### config.mk
export PLATFORM = ihp-sg13g2
export DESIGN_NAME = platform_scroll_scheduler
export DESIGN_NICKNAME = d
export VERILOG_FILES = /design/src/rtl/doodle_pkg.sv /design/src/rtl/random_sonya_coin.sv /design/src/rtl/platform_scroll_scheduler.sv
export SDC_FILE = /design/constraint.sdc
export NUM_CORES = 1
export LEC_CHECK = 0
export ABC_AREA = 1
export BUFFER_PORTS_ARGS = -buffer_cell sg13g2_buf_2
export CAP_MARGIN = 5
export CORE_ASPECT_RATIO = 0.75
export CORE_MARGIN = 20
export CORE_UTILIZATION = 52
export DETAILED_ROUTE_END_ITERATION = 8
export GPL_ROUTABILITY_DRIVEN = 1
export GPL_TIMING_DRIVEN = 0
export HOLD_SLACK_MARGIN = 0.12
export PLACE_DENSITY = 0.71
export SLEW_MARGIN = 20
export SYNTH_ARGS = -nofsm -noshare
export SYNTH_HDL_FRONTEND = slang
export SYNTH_HIERARCHICAL = 1
export SYNTH_SLANG_ARGS = --single-unit
### constraint.sdc
create_clock -name clk -period 3.4 [get_ports clk]
set_input_delay 0.34 -clock clk [delete_from_list [all_inputs] [get_ports clk]]
set_output_delay 0.34 -clock clk [all_outputs]
set_load 0.02 [all_outputs]
### src/rtl/doodle_pkg.sv
// Shared geometry, FSM encoding and helpers for the platform scroll scheduler.
// Row positions are signed 11-bit screen y; scan arithmetic is done at 12 bits.
package doodle_pkg;

    localparam int NUM_ROWS   = 31;
    localparam int NUM_COLS   = 3;
    localparam int ROW_PITCH  = 30;
    localparam int ROW_Y0     = -162;
    localparam int SCREEN_H   = 768;
    localparam int ROW_SPAN   = 930;
    localparam int MAX_SCROLL = 29;

    localparam int ROW_W  = 5;
    localparam int Y_W    = 11;
    localparam int CALC_W = 12;
    localparam int AMT_W  = 5;

    localparam logic [15:0] LFSR_SEED = 16'hACE1;
    localparam logic [15:0] LFSR_TAPS = 16'hB400;

    typedef enum logic [1:0] {
        ST_IDLE = 2'd0,
        ST_SCAN = 2'd1,
        ST_DONE = 2'd2
    } state_e;

    function automatic logic signed [Y_W-1:0] row_init_y(input int r);
        return Y_W'(ROW_Y0 + ROW_PITCH * r);
    endfunction

    // A fresh row always gets at least one active column: an all-zero random
    // pattern falls back to a single column picked from two further bits.
    function automatic logic [NUM_COLS-1:0] pick_act(input logic [4:0] bits);
        if (bits[2:0] != 3'b000) begin
            return bits[2:0];
        end
        case (bits[4:3])
            2'd1:    return 3'b010;
            2'd2:    return 3'b100;
            default: return 3'b001;
        endcase
    endfunction

endpackage

### src/rtl/random_sonya_coin.sv
// Free-running 16-bit Galois LFSR (x^16+x^14+x^13+x^11+1) that steps every clock.
// Reset reloads the fixed nonzero seed so platform patterns repeat after reset.
module random_sonya_coin
    import doodle_pkg::*;
(
    input  logic        clk,
    input  logic        rst,
    output logic [15:0] rand_o
);

    logic [15:0] lfsr_q;
    logic [15:0] lfsr_d;

    always_comb begin
        lfsr_d = {1'b0, lfsr_q[15:1]} ^ (lfsr_q[0] ? LFSR_TAPS : 16'h0000);
    end

    // NOTE: sequential state uses non-blocking assignments so every flop samples
    // the pre-edge value of its inputs regardless of block ordering.
    always_ff @(posedge clk) begin
        if (rst) begin
            lfsr_q <= LFSR_SEED;
        end else begin
            lfsr_q <= lfsr_d;
        end
    end

    assign rand_o = lfsr_q;

endmodule

### src/rtl/platform_scroll_scheduler.sv
// Per-frame scroll scan: moves all 31 platform rows down by the requested amount,
// one row per cycle, recycling rows that fall off the bottom back to the top.
module platform_scroll_scheduler
    import doodle_pkg::*;
(
    input  logic                  clk,
    input  logic                  rst,
    input  logic                  frame_start,
    input  logic [5:0]            scroll_amt,
    output logic                  wr_en,
    output logic [ROW_W-1:0]      wr_row,
    output logic signed [Y_W-1:0] wr_y,
    output logic [NUM_COLS-1:0]   wr_act,
    output logic                  busy,
    output logic                  done,
    output logic                  overrun,
    output logic [15:0]           rows_recycled
);

    state_e                  state_q, state_d;
    logic [ROW_W-1:0]        row_cnt_q, row_cnt_d;
    logic [AMT_W-1:0]        amt_q, amt_d;
    logic signed [Y_W-1:0]   row_y_q [NUM_ROWS];
    logic signed [Y_W-1:0]   row_y_d [NUM_ROWS];
    logic [NUM_COLS-1:0]     act_q [NUM_ROWS];
    logic [NUM_COLS-1:0]     act_d [NUM_ROWS];
    logic                    overrun_q, overrun_d;
    logic [15:0]             recycled_q, recycled_d;
    logic                    done_q, done_d;

    logic [15:0]             lfsr_val;
    logic                    unused_lfsr_bits;
    logic signed [Y_W-1:0]   cur_y;
    logic signed [CALC_W-1:0] sum_y;
    logic signed [CALC_W-1:0] new_y;
    logic                    recycle;
    logic [NUM_COLS-1:0]     fresh_act;

    random_sonya_coin u_rng (
        .clk    (clk),
        .rst    (rst),
        .rand_o (lfsr_val)
    );

    assign unused_lfsr_bits = ^lfsr_val[15:5];

    // Since the scroll amount is below the row pitch, one subtraction of the
    // span is enough to bring any row back inside the visible band.
    always_comb begin
        cur_y     = row_y_q[row_cnt_q];
        sum_y     = CALC_W'(cur_y) + $signed({{(CALC_W-AMT_W){1'b0}}, amt_q});
        recycle   = (sum_y >= $signed(CALC_W'(SCREEN_H)));
        new_y     = recycle ? (sum_y - $signed(CALC_W'(ROW_SPAN))) : sum_y;
        fresh_act = pick_act(lfsr_val[4:0]);
    end

    // NOTE: every signal written below gets a default first, so no path through
    // the case statement can leave one unassigned and infer a latch.
    always_comb begin
        state_d    = state_q;
        row_cnt_d  = row_cnt_q;
        amt_d      = amt_q;
        row_y_d    = row_y_q;
        act_d      = act_q;
        overrun_d  = overrun_q;
        recycled_d = recycled_q;
        done_d     = 1'b0;
        wr_en      = 1'b0;
        wr_row     = '0;
        wr_y       = '0;
        wr_act     = '0;
        busy       = 1'b0;

        if (frame_start && (state_q != ST_IDLE)) begin
            overrun_d = 1'b1;
        end

        case (state_q)
            ST_IDLE: begin
                if (frame_start && (scroll_amt != 6'd0)) begin
                    state_d   = ST_SCAN;
                    row_cnt_d = '0;
                    amt_d     = (scroll_amt > 6'(MAX_SCROLL)) ? AMT_W'(MAX_SCROLL)
                                                             : scroll_amt[AMT_W-1:0];
                end
            end
            ST_SCAN: begin
                busy   = 1'b1;
                wr_en  = 1'b1;
                wr_row = row_cnt_q;
                wr_y   = new_y[Y_W-1:0];
                wr_act = recycle ? fresh_act : act_q[row_cnt_q];
                row_y_d[row_cnt_q] = new_y[Y_W-1:0];
                if (recycle) begin
                    act_d[row_cnt_q] = fresh_act;
                    recycled_d       = recycled_q + 16'd1;
                end
                if (row_cnt_q == ROW_W'(NUM_ROWS - 1)) begin
                    state_d = ST_DONE;
                end else begin
                    row_cnt_d = row_cnt_q + ROW_W'(1);
                end
            end
            ST_DONE: begin
                done_d  = 1'b1;
                state_d = ST_IDLE;
            end
            default: begin
                state_d = ST_IDLE;
            end
        endcase
    end

    // NOTE: the row table is reset explicitly because it is the authoritative
    // platform layout, not scratch storage that gets overwritten before use.
    always_ff @(posedge clk) begin
        if (rst) begin
            state_q    <= ST_IDLE;
            row_cnt_q  <= '0;
            amt_q      <= '0;
            overrun_q  <= 1'b0;
            recycled_q <= '0;
            done_q     <= 1'b0;
            for (int r = 0; r < NUM_ROWS; r++) begin
                row_y_q[r] <= row_init_y(r);
                act_q[r]   <= '0;
            end
        end else begin
            state_q    <= state_d;
            row_cnt_q  <= row_cnt_d;
            amt_q      <= amt_d;
            overrun_q  <= overrun_d;
            recycled_q <= recycled_d;
            done_q     <= done_d;
            row_y_q    <= row_y_d;
            act_q      <= act_d;
        end
    end

    // done is registered off the DONE state, landing 33 cycles after frame_start.
    assign done          = done_q;
    assign overrun       = overrun_q;
    assign rows_recycled = recycled_q;

endmodule

# Yosys cells after proc, flatten, opt, wreduce, memory -nomap -nowiden

Cells that the tools add are included.

Register bits after elaboration: 480
Word-level logic and storage cells: 130

Add/sub/neg operators: 4
Magnitude comparators: 4
Equality and inequality tests: 8
Muxes and demuxes: 31
Bitwise operators: 2
Reduce and logical (&&, ||, !) cells: 12

Operators with widths:

| kind                                                                          | count |
|---|---|
| 341-bit bitwise mux                                                           | 1 |
| 93-bit bitwise mux                                                            | 1 |
| 11-bit binary-select mux with 5-bit select                                    | 1 |
| 11-bit demux with 5-bit select                                                | 1 |
| 11-bit two-way mux                                                            | 5 |
| 3-bit two-way mux                                                             | 7 |
| 5-bit two-way mux                                                             | 4 |
| 16-bit by 1-bit adder with 16-bit output (second input constant)              | 1 |
| 16-bit two-way mux                                                            | 1 |
| 15-bit by 16-bit bitwise XOR with 16-bit output                               | 1 |
| 3-bit binary-select mux with 5-bit select                                     | 1 |
| 3-bit demux with 5-bit select                                                 | 1 |
| 11-bit by 6-bit adder with 12-bit output                                      | 1 |
| 12-bit by 11-bit >= comparator with 1-bit output (second input constant)      | 1 |
| 11-bit subtractor (second input constant)                                     | 1 |
| 5-bit one-hot mux with 2 select lines                                         | 1 |
| 6-bit >= comparator (second input constant)                                   | 1 |
| 6-bit by 5-bit > comparator with 1-bit output (second input constant)         | 1 |
| 6-bit by 1-bit less-than comparator with 1-bit output (second input constant) | 1 |
| 2-bit inequality test (second input constant)                                 | 3 |
| 5-bit NOT with 6-bit output                                                   | 1 |
| 3-bit one-hot mux with 2 select lines                                         | 1 |
| 2-bit AND reduction                                                           | 3 |
| 6-bit nonzero test                                                            | 1 |
| other kinds (12)                                                              | 20 |

# Depth between registers and ports, before layout

Gate-level depths: netlist of run 1.

Depth after elaboration: 8
Mapped depth: 33
Mapped depth without buffers: 28

# By module

Netlist of run 1, hierarchy kept.

Modules (own cells, without submodules):

| module                    | instances | cells an instance | area an instance (µm²) | sequential area each (µm²) |
|---|---|---|---|---|
| platform_scroll_scheduler | 1         | 2576              | 42099.7                | 22730.8 |
| random_sonya_coin         | 1         | 52                | 1101.3                 | 783.8 |

# Worst setup path after synthesis of run 1

No wires, ideal clock.

Kind: register -> output
Start: reg row_cnt_q[1]
End: out wr_y[7]
Arrival: 2.261 ns
Path slack: 0.799 ns
Stages on the path, launching flop included: 25
Path through: dfrbpq_1 buf_8 inv_8 nor2_2 buf_8 buf_8 buf_16 buf_4 a22oi_1 a21oi_1 nor4_1 nand4_1 xor2_1 nand2_2 nand2_2 nand4_1 nand2b_2 nand2_2 buf_4 buf_4 nor2_1 xor2_1 buf_2 buf_2 nor2_1

Cells in the longest elaborated chain, start to end: 8

Ends and longest elaborated chain:

| element                                                                                      | line                                                             | text |
|---|---|---|
| start: declaration                                                                           | platform_scroll_scheduler.sv:21                                  | `logic [ROW_W-1:0] row_cnt_q, row_cnt_d;` |
| start signal: assignment                                                                     | platform_scroll_scheduler.sv:130                                 | `row_cnt_q <= row_cnt_d;` |
| 5-bit NOT with 6-bit output (not written as such) *                                          | platform_scroll_scheduler.sv:50                                  | `cur_y = row_y_q[row_cnt_q];` |
| 11-bit binary-select mux with 5-bit select *                                                 | platform_scroll_scheduler.sv:50                                  |  |
| 11-bit two-way mux (not written as such) * (2 in a row)                                      | platform_scroll_scheduler.sv:50                                  |  |
| 11-bit by 6-bit adder with 12-bit output *                                                   | platform_scroll_scheduler.sv:51                                  | `sum_y = CALC_W'(cur_y) + $signed({{(CALC_W-AMT_W){1'b0}}, amt_q});` |
| 11-bit subtractor / 12-bit by 11-bit >= comparator with 1-bit output (equally long branches) | platform_scroll_scheduler.sv:53, platform_scroll_scheduler.sv:52 |  |
| 11-bit two-way mux *                                                                         | platform_scroll_scheduler.sv:53                                  | `new_y = recycle ? (sum_y - $signed(CALC_W'(ROW_SPAN))) : sum_y;` |
| 11-bit two-way mux *                                                                         | platform_scroll_scheduler.sv:78                                  | `case (state_q)` |
| end: declaration                                                                             | platform_scroll_scheduler.sv:12                                  | `output logic signed [Y_W-1:0] wr_y,` |

Mark *: on every way between the ends. The rest lies on a longest branch, timed or not. The select of a mux whose other input is x is not followed.

# Final worst setup path of run 1

Start: reg row_cnt_q[1]
End: out wr_y[5]

Same word-level chain as after synthesis.

==> flow_summary.json, run 1 <==
{
  "peakVddDrop_uv": 6610,
  "num_vias": 23800,
  "grt_pass1_vias": 22500,
  "worst-setup-path-type": "reg2out",
  "rows": 65,
  "fmax_mhz": 260,
  "tightest_slew_ps": 599,
  "fin_worst_skew_ps": 9.58,
  "globalplace.congestion": 0.558,
  "crit_arrival_ps": 3510,
  "root_buffer": "buf_16",
  "slew_headroom_pct": 76.1,
  "pwr-share-comb_pct": 21.6,
  "seqPwrFrac_pct": 46.1,
  "tap_cells": 0,
  "synth.avg_cell_area_um2": 16.5,
  "io_pins": 48,
  "wire_per_inst_um": 39.5,
  "slowest_stage": "nand4_1",
  "die_w_um": 373,
  "cpPeakStageDelay_ps": 280,
  "violations": "max-fanout violations, negative setup slack",
  "grt_max_degree": 17,
  "die_area_um2": 108000,
  "die_y_um": 289,
  "antenna_found_initial": 0,
  "syn_area_um2": 43200,
  "routed_wl_um": 141000,
  "pwr_density_cell_nw_per_um2": 288,
  "min_period_ps": 3850,
  "switchingPower_mw": 3.85,
  "critPathLaunch": "row_cnt_q[1]",
  "regToRegStartpoint": "row_cnt_q[1]",
  "numPortBuffers": 47,
  "final_core_util_pct": 69.2,
  "cts_tree": "done",
  "path_clk_slew_ps": 20,
  "rsz0062_at_grt": "yes",
  "p_leak_nw": 2000,
  "htreeDepth": 4,
  "power.internal_mw": 12.4,
  "numCtsBuffers": 77,
  "hold_ws_ps": 211,
  "grt_overflow": 0,
  "drv_fanout": 2,
  "fin_crit_sh_pct": 113,
  "start_kind": "register",
  "drt-initial-drc-count": 2261,
  "outcome": "finished, violations left",
  "core_area_um2": 81600,
  "initial_core_util_pct": 52.9,
  "grt_pass1_wl_um": 192000,
  "postRouteAntennaNets": 0,
  "hpwl_um": 109000,
  "final_max_slew_viol_count": 0,
  "synth_cells": 2620,
  "post_drt_via_cell_ratio": 6.68,
  "timing.final.ws_setup_ps": -446,
  "hp-start": "frame_start",
  "final_hold_viol_count": 0,
  "p_sw_share_pct": 23.7,
  "nets": 3567,
  "hold_path.class": "in2reg",
  "insertion_delay_ps": 320,
  "worst_setup_path_end_kind": "output pin",
  "areaGrowthSynthToFinish_pct": 30.9,
  "track_usage_pct": 16.3,
  "crit_top_cell": "buf_16",
  "drv_cap": 0,
  "setup_viol": 98,
  "cts_max_path_buffers": 3,
  "crit_required_ps": 3060,
  "critPathMaxFanout": 6,
  "drive_gt1_share_pct": 15.5,
  "cts.sinks": 480,
  "remaining_drc_errors": 0,
  "power_frac_clock_pct": 32.3,
  "firstDrtPassIters": 8,
  "ys.warnings.count": 4
}
==> power groups by stage <==
stage / Combinational (mW) / Sequential [mW] / Clock, mW
2_1_floorplan: 1.16 / 7.55 / 0
5_1_grt: 3.57 / 7.50 / 5.42
6_report: 3.51 / 7.50 / 5.26
3_5_place_dp: 2.18 / 7.56 / 0
4_1_cts: 2.84 / 7.50 / 5.21
3_3_place_gp: 1.87 / 7.55 / 0
==> path summary, 6_finish.rpt <==
path / end / depth (start not counted) / slack, ps
worst max register to register: row_y_q[27] / 35 / -70
worst min-delay path: overrun / 3 / 210
worst max-delay path: wr_y[5] / 34 / -450
worst min register to register: u_rng/rand_o[9] / 1 / 260
==> cell usage in the layout (no fill, tap or decap), types with 2 or more instances in the layout <==
cell type and instances:
a21o_1 14, a21oi_1 481, a21oi_2 22, a221oi_1 6
a22oi_1 188, and2_1 3, and3_1 2, buf_1 368
buf_16 133, buf_2 86, buf_4 47, buf_8 80
dfrbpq_1 480, inv_1 131, inv_2 9, inv_4 7
inv_8 4, nand2_1 164, nand2_2 51, nand2b_1 10
nand2b_2 3, nand3_1 23, nand4_1 13, nor2_1 123
nor2_2 65, nor2b_1 84, nor2b_2 4, nor3_1 71
nor3_2 33, nor4_1 5, nor4_2 7, o21ai_1 343
tiehi 480, xnor2_1 9, xor2_1 9
==> metal layers <==
layer	vias up	GRT usage (%)	wire (um)
Metal5	-	1.17	4040
Metal4	191	1.84	12600
Metal3	1682	30.5	69700
Metal2	11000	31.8	54100
Metal1	10900	-	-
==> timing repair <==
action	4_1_cts	5_1_grt
pin swaps	37	46
setup buffers	87	47
resized for setup	277	165
setup endpoints to repair	443	341
hold buffers	1	0
hold endpoints to repair	1	0
==> layout make-up <==
| class | instances | area [um^2] |
|---|---|---|
| clock buffers | 81 | 3670 |
| diodes | 1 | 5.44 |
| fillers | 3722 | 25100 |
| multi-input cells | 1734 | 16500 |
| plain buffers | 247 | 3390 |
| flip-flops and latches | 480 | 23500 |
| repair buffers | 387 | 5000 |
| inverters | 151 | 927 |
| tie cells | 480 | 3480 |
==> worst max-delay path: cells and delay by family, from the launching register on <==
kind	cells	cell delay, ps
AO/OA/AOI/OAI	2	300
XOR/XNOR	1	100
buffers and inverters	23	1810
flip-flops	1	180
AND/OR/NAND/NOR	8	780
==> state kept, by name, indices dropped and copies added (netlist names) <==
register       count
row_y_q          341
act_q             93
rows_recycled     16
u_rng/rand_o      16
amt_q              5
row_cnt_q          5
state_q            2
done               1
overrun            1
==> metrics by stage <==
stage | cell area (um^2) | cells | power [mW] | TNS (ps) | worst slack, ps
global placement | 47000 | 3145 | 9.43 | -1510 | -267
detailed placement | 48600 | 3359 | 9.74 | -817260 | -2490
floorplan | 46600 | 3098 | 8.70 | 0 | 799
finish | 56500 | 3561 | 16.3 | -6180 | -446
global route | 56500 | 3560 | 16.5 | -13230 | -513
CTS | 55200 | 3525 | 15.6 | -2480 | -254
Note: power is estimated with default switching activity, not from simulation.
==> inputs of run 2 (changes only) <==
--- a/config.mk
+++ b/config.mk
@@ -16,6 +16,7 @@
 export GPL_TIMING_DRIVEN = 0
 export HOLD_SLACK_MARGIN = 0.12
 export PLACE_DENSITY = 0.71
+export SETUP_SLACK_MARGIN = 0.02
 export SLEW_MARGIN = 20
 export SYNTH_ARGS = -nofsm -noshare
 export SYNTH_HDL_FRONTEND = slang
==> run 2 against run 1 <==
Against the previous run: the flow still finishes with violations (max-fanout violations, negative setup slack); count of clock-buffer cells in the layout is the same; routed wire length is essentially flat; clock skew is essentially flat; non-clock buffer count grew 3; sequential power is essentially flat; worst hold slack lost 1.1 ps; critical path depth is the same; final cell count is essentially flat; worst setup slack gained 17 ps; first-iteration DRC count grew 7.2%; largest power group unchanged.
==> flow_summary.json, run 2 (synthesized netlist as in run 1, its figures left out) <==
{
  "largest_reg_flops": 341,
  "cts_max_path_buffers": 3,
  "hpwl_um": 109000,
  "final_cells": 3563,
  "fin_worst_skew_ps": 9.68,
  "min_period_ps": 3830,
  "cpPeakStageDelay_ps": 260,
  "antenna_found_initial": 0,
  "outcome": "finished, violations left",
  "wire_per_inst_um": 39.4,
  "timing.final.ws_setup_ps": -430,
  "regToRegSetupSlack_ps": -60,
  "grt_pass1_vias": 22500,
  "critPathLaunch": "row_cnt_q[1]",
  "peakVddDrop_uv": 6180,
  "crit_arrival_ps": 3490,
  "hold_ws_ps": 210,
  "use_metal3_pct": 30.4,
  "die_y_um": 289,
  "postRouteAntennaNets": 0,
  "firstDrtPassIters": 5,
  "final_hold_viol_count": 0,
  "reg2reg_depth": 36,
  "grt_overflow": 0,
  "numPortBuffers": 47,
  "top_regs": "row_y_q: 341 flops, act_q: 93 flops",
  "slowest_stage": "nand4_1",
  "reg2reg_to": "row_y_q[95]",
  "start_kind": "register",
  "grt_busiest_layer": "Metal2",
  "preCtsSetupSlack_ps": -2490,
  "post_drt_via_cell_ratio": 6.65,
  "drive_gt1_share_pct": 15.6,
  "violations": "max-fanout violations, negative setup slack",
  "final_cell_mix": "a21oi_1 (480), dfrbpq_1 (480), tiehi (480), buf_1 (370), o21ai_1 (343)",
  "grt_max_degree": 17,
  "wl_metal3_um": 69600,
  "holdPathStages": 3,
  "tightest_slew_ps": 573,
  "pwr_density_cell_nw_per_um2": 289,
  "p_leak_nw": 2000,
  "crit_end": "wr_y[5]",
  "drv_cap": 0,
  "htreeDepth": 4,
  "routed_wl_um": 140000,
  "n_antenna_cell": 0,
  "hold_path.class": "in2reg",
  "grtUsagemetal2_pct": 31.8,
  "die_area_um2": 108000,
  "globalplace.congestion": 0.558,
  "regToRegStartpoint": "row_cnt_q[1]",
  "remaining_drc_errors": 0,
  "tap_cells": 0,
  "drv_fanout": 1,
  "route.layer.metal2.wl_um": 54900,
  "core_area_um2": 81600,
  "cts_tree": "done",
  "track_usage_pct": 16.3,
  "final_area_um2": 56600,
  "fmax_mhz": 261,
  "final_core_util_pct": 69.3,
  "io_pins": 48,
  "grt_pass1_wl_um": 193000,
  "critPathMaxFanout": 6,
  "rsz0062_at_grt": "yes",
  "final_max_slew_viol_count": 0,
  "crit_required_ps": 3060,
  "place_inst": 3359,
  "nets": 3570,
  "rows": 65,
  "insertion_delay_ps": 320,
  "drt-initial-drc-count": 2423,
  "path_clk_slew_ps": 20,
  "wl_metal4_um": 11900,
  "die_w_um": 373,
  "use_metal4_pct": 1.86,
  "num_vias": 23700,
  "root_buffer": "buf_16",
  "slew_headroom_pct": 77.1,
  "worst_setup_path_end_kind": "output pin",
  "top_register": "row_y_q",
  "place_area_um2": 48600,
  "areaGrowthSynthToFinish_pct": 31.1,
  "initial_core_util_pct": 52.9,
  "cts.sinks": 480,
  "worst-setup-path-type": "reg2out",
  "crit_top_cell": "buf_16",
  "setup_viol": 64,
  "fin_crit_sh_pct": 113,
  "numCtsBuffers": 77
}
[run 2: worst min-delay path by stage]
| stage | from | to | slack (ps) |
|---|---|---|---|
| 6_report | frame_start | overrun | 210 |
| 2_1_floorplan | u_rng/rand_o[15] | u_rng/rand_o[14] | 240 |
| 3_5_place_dp | u_rng/rand_o[10] | u_rng/rand_o[9] | 250 |
| 3_3_place_gp | u_rng/rand_o[5] | u_rng/rand_o[4] | 250 |
| 4_1_cts | frame_start | overrun | 170 |
| 5_1_grt | frame_start | overrun | 180 |
[run 2: where the power goes]
group	switching [mW]	internal [mW]	total (mW)
Combinational	2.04	1.53	3.57
Sequential	0.0256	7.47	7.50
Clock	1.80	3.46	5.26
[run 2: worst max-delay path: cells and delay by family (launching register included)]
family	cells	cell delay (ps)
AOI/OAI and AO/OA	2	300
DFF	1	180
buffers and inverters	23	1810
and+or+nand+nor	8	760
xor gates and xnor gates	1	100
[run 2: timing repair]
action | CTS | global route
hold buffers | 1 | 0
setup buffers | 87 | 48
pin swaps | 37 | 43
gates resized for setup | 284 | 165
endpoints found under the setup margin | 443 | 350
hold endpoints to repair | 1 | 0
[run 2: per-stage QoR]
| step | TNS [ps] | power (mW) |
|---|---|---|
| after floorplan | 0 | 8.70 |
| after global placement | -1510 | 9.43 |
| after CTS | -2480 | 15.6 |
| after global routing | -11460 | 16.5 |
| final | -5390 | 16.3 |
| after detailed placement | -817260 | 9.74 |
[run 2: layout make-up]
class | count | area, um^2
clock buffers | 81 | 3670
multi-input cells | 1734 | 16500
repair buffers | 388 | 5070
inverters | 151 | 931
flip-flops and latches | 480 | 23500
tie cells | 480 | 3480
fillers | 3705 | 25100
plain buffers | 249 | 3410
[run 2: per-layer routing]
layer	vias to the layer above	share of wire, %
Metal3	1565	50
Metal5	-	2.9
Metal1	10900	-
Metal2	11000	39
Metal4	192	8.5
==> inputs of run 3 (changes only) <==
--- a/config.mk
+++ b/config.mk
@@ -22,3 +22,4 @@
 export SYNTH_HDL_FRONTEND = slang
 export SYNTH_HIERARCHICAL = 1
 export SYNTH_SLANG_ARGS = --single-unit
+export TNS_END_PERCENT = 50
==> run 3 against run 2 <==
Against the previous run: the flow still finishes with violations (max-fanout violations, negative setup slack); sequential share of layout area about the same; die area unchanged; non-clock buffer count grew 1; critical path type unchanged; critical endpoint unchanged; largest power group unchanged.
==> flow_summary.json, run 3 (synthesized netlist as in run 1, its figures left out) <==
{
  "outcome": "finished, violations left",
  "violations": "max-fanout violations, negative setup slack",
  "core_area_um2": 81600,
  "holdPathStages": 3,
  "die_y_um": 289,
  "hp-start": "frame_start",
  "top_regs": "row_y_q: 341 flops, act_q: 93 flops",
  "tightest_slew_ps": 595,
  "tap_cells": 0,
  "critPathMaxFanout": 6,
  "drive_gt1_share_pct": 15.6,
  "fin_crit_sh_pct": 112,
  "wl_metal4_um": 12000,
  "remaining_drc_errors": 0,
  "routed_wl_um": 140000,
  "reg2reg_to": "row_y_q[151]",
  "peakVddDrop_uv": 6240,
  "drv_fanout": 1,
  "die_w_um": 373,
  "wire_per_inst_um": 39.4,
  "grt_overflow": 0,
  "postRouteAntennaNets": 0,
  "hold_path.class": "in2reg",
  "grt_max_degree": 17,
  "fmax_mhz": 263,
  "die_area_um2": 108000,
  "nets": 3571,
  "regToRegSetupSlack_ps": -40,
  "regToRegStartpoint": "row_cnt_q[1]",
  "numCtsBuffers": 77,
  "fin_worst_skew_ps": 14.4,
  "top_register": "row_y_q",
  "drv_cap": 0,
  "worst_hold_path.endpoint": "overrun",
  "min_period_ps": 3800,
  "largest_reg_flops": 341,
  "slowest_stage": "nand4_1",
  "firstDrtPassIters": 5,
  "start_kind": "register",
  "slew_headroom_pct": 76.3,
  "numPortBuffers": 47,
  "initial_core_util_pct": 52.9,
  "p_total_mw": 16.4,
  "root_buffer": "buf_16",
  "num_vias": 23700,
  "route.layer.metal2.wl_um": 54700,
  "post_drt_via_cell_ratio": 6.66,
  "timing.final.ws_setup_ps": -398,
  "grt_pass1_wl_um": 193000,
  "place_area_um2": 48600,
  "cts_tree": "done",
  "io_pins": 48,
  "n_antenna_cell": 0,
  "p_leak_nw": 2000,
  "path_clk_slew_ps": 20,
  "areaGrowthSynthToFinish_pct": 31.1,
  "worst_setup_path_end_kind": "output pin",
  "cts_max_path_buffers": 3,
  "track_usage_pct": 16.3,
  "final_area_um2": 56600,
  "cpPeakStageDelay_ps": 260,
  "grt_pass1_vias": 22500,
  "final_hold_viol_count": 0,
  "setup_viol": 36,
  "drt-initial-drc-count": 2263,
  "preCtsSetupSlack_ps": -2490,
  "pwr_density_cell_nw_per_um2": 289,
  "rsz0062_at_grt": "yes",
  "globalplace.congestion": 0.558,
  "hpwl_um": 109000,
  "final_max_slew_viol_count": 0,
  "antenna_found_initial": 0,
  "reg2reg_depth": 32,
  "insertion_delay_ps": 330,
  "crit_required_ps": 3060,
  "cts.sinks": 480,
  "final_cell_mix": "a21oi_1 (480), dfrbpq_1 (480), tiehi (480), buf_1 (371), o21ai_1 (343)",
  "hold_ws_ps": 212,
  "worst-setup-path-type": "reg2out",
  "htreeDepth": 4,
  "crit_top_cell": "buf_16",
  "rows": 65,
  "crit_arrival_ps": 3460,
  "wl_metal3_um": 69700
}
[run 3: routing by layer]
layer,GRT usage (%),share of wire [%],vias up
Metal1,-,-,10900
Metal2,31.8,39,11000
Metal3,30.4,50,1624
Metal4,1.86,8.5,177
Metal5,1.23,2.8,-
[run 3: worst max-delay path, delay by kind of cell (launching register included)]
kind | cells | cell delay (ps)
AO/OA/AOI/OAI | 2 | 280
XOR/XNOR | 1 | 100
buffers and inverters | 23 | 1810
flip-flops | 1 | 180
AND/OR/NAND/NOR | 8 | 760
[run 3: how the worst max path moves through the flow]
stage / start / to / slack, ps / cells past startpoint
2_1_floorplan: row_cnt_q[1] / wr_y[7] / 800 / 24
3_3_place_gp: row_cnt_q[0] / wr_y[7] / -270 / 23
3_5_place_dp: row_cnt_q[1] / wr_y[7] / -2490 / 33
4_1_cts: row_cnt_q[0] / wr_y[9] / -250 / 33
5_1_grt: row_cnt_q[0] / wr_y[10] / -510 / 30
6_report: row_cnt_q[1] / wr_y[5] / -400 / 34
[run 3: cell type report]
| class | instances | area (um^2) |
|---|---|---|
| plain buffers | 249 | 3410 |
| clock buffers | 81 | 3670 |
| fillers | 3704 | 25000 |
| inverters | 151 | 931 |
| multi-input cells | 1734 | 16500 |
| flip-flops and latches | 480 | 23500 |
| tie cells | 480 | 3480 |
| repair buffers | 389 | 5080 |
[run 3: repair_timing]
action                                 CTS  global route
setup buffers                           87            48
pin swaps                               37            43
setup endpoints to repair              443           350
gates resized for setup                284           166
hold buffers                             1             0
endpoints found under the hold margin    1             0
[run 3: through the flow]
stage	std cells	utilization, %	TNS (ps)
global route	3564	69.3	-11180
CTS	3525	67.7	-2480
finish	3564	69.3	-4080
detailed placement	3359	59.5	-817260
floorplan	3098	-	0
global placement	3145	57.6	-1510
[run 3: power breakdown]
group          internal, mW  switching (mW)
combinational          1.53            2.05
sequential             7.47          0.0256
clock                  3.46            1.81
total                  12.5            3.89
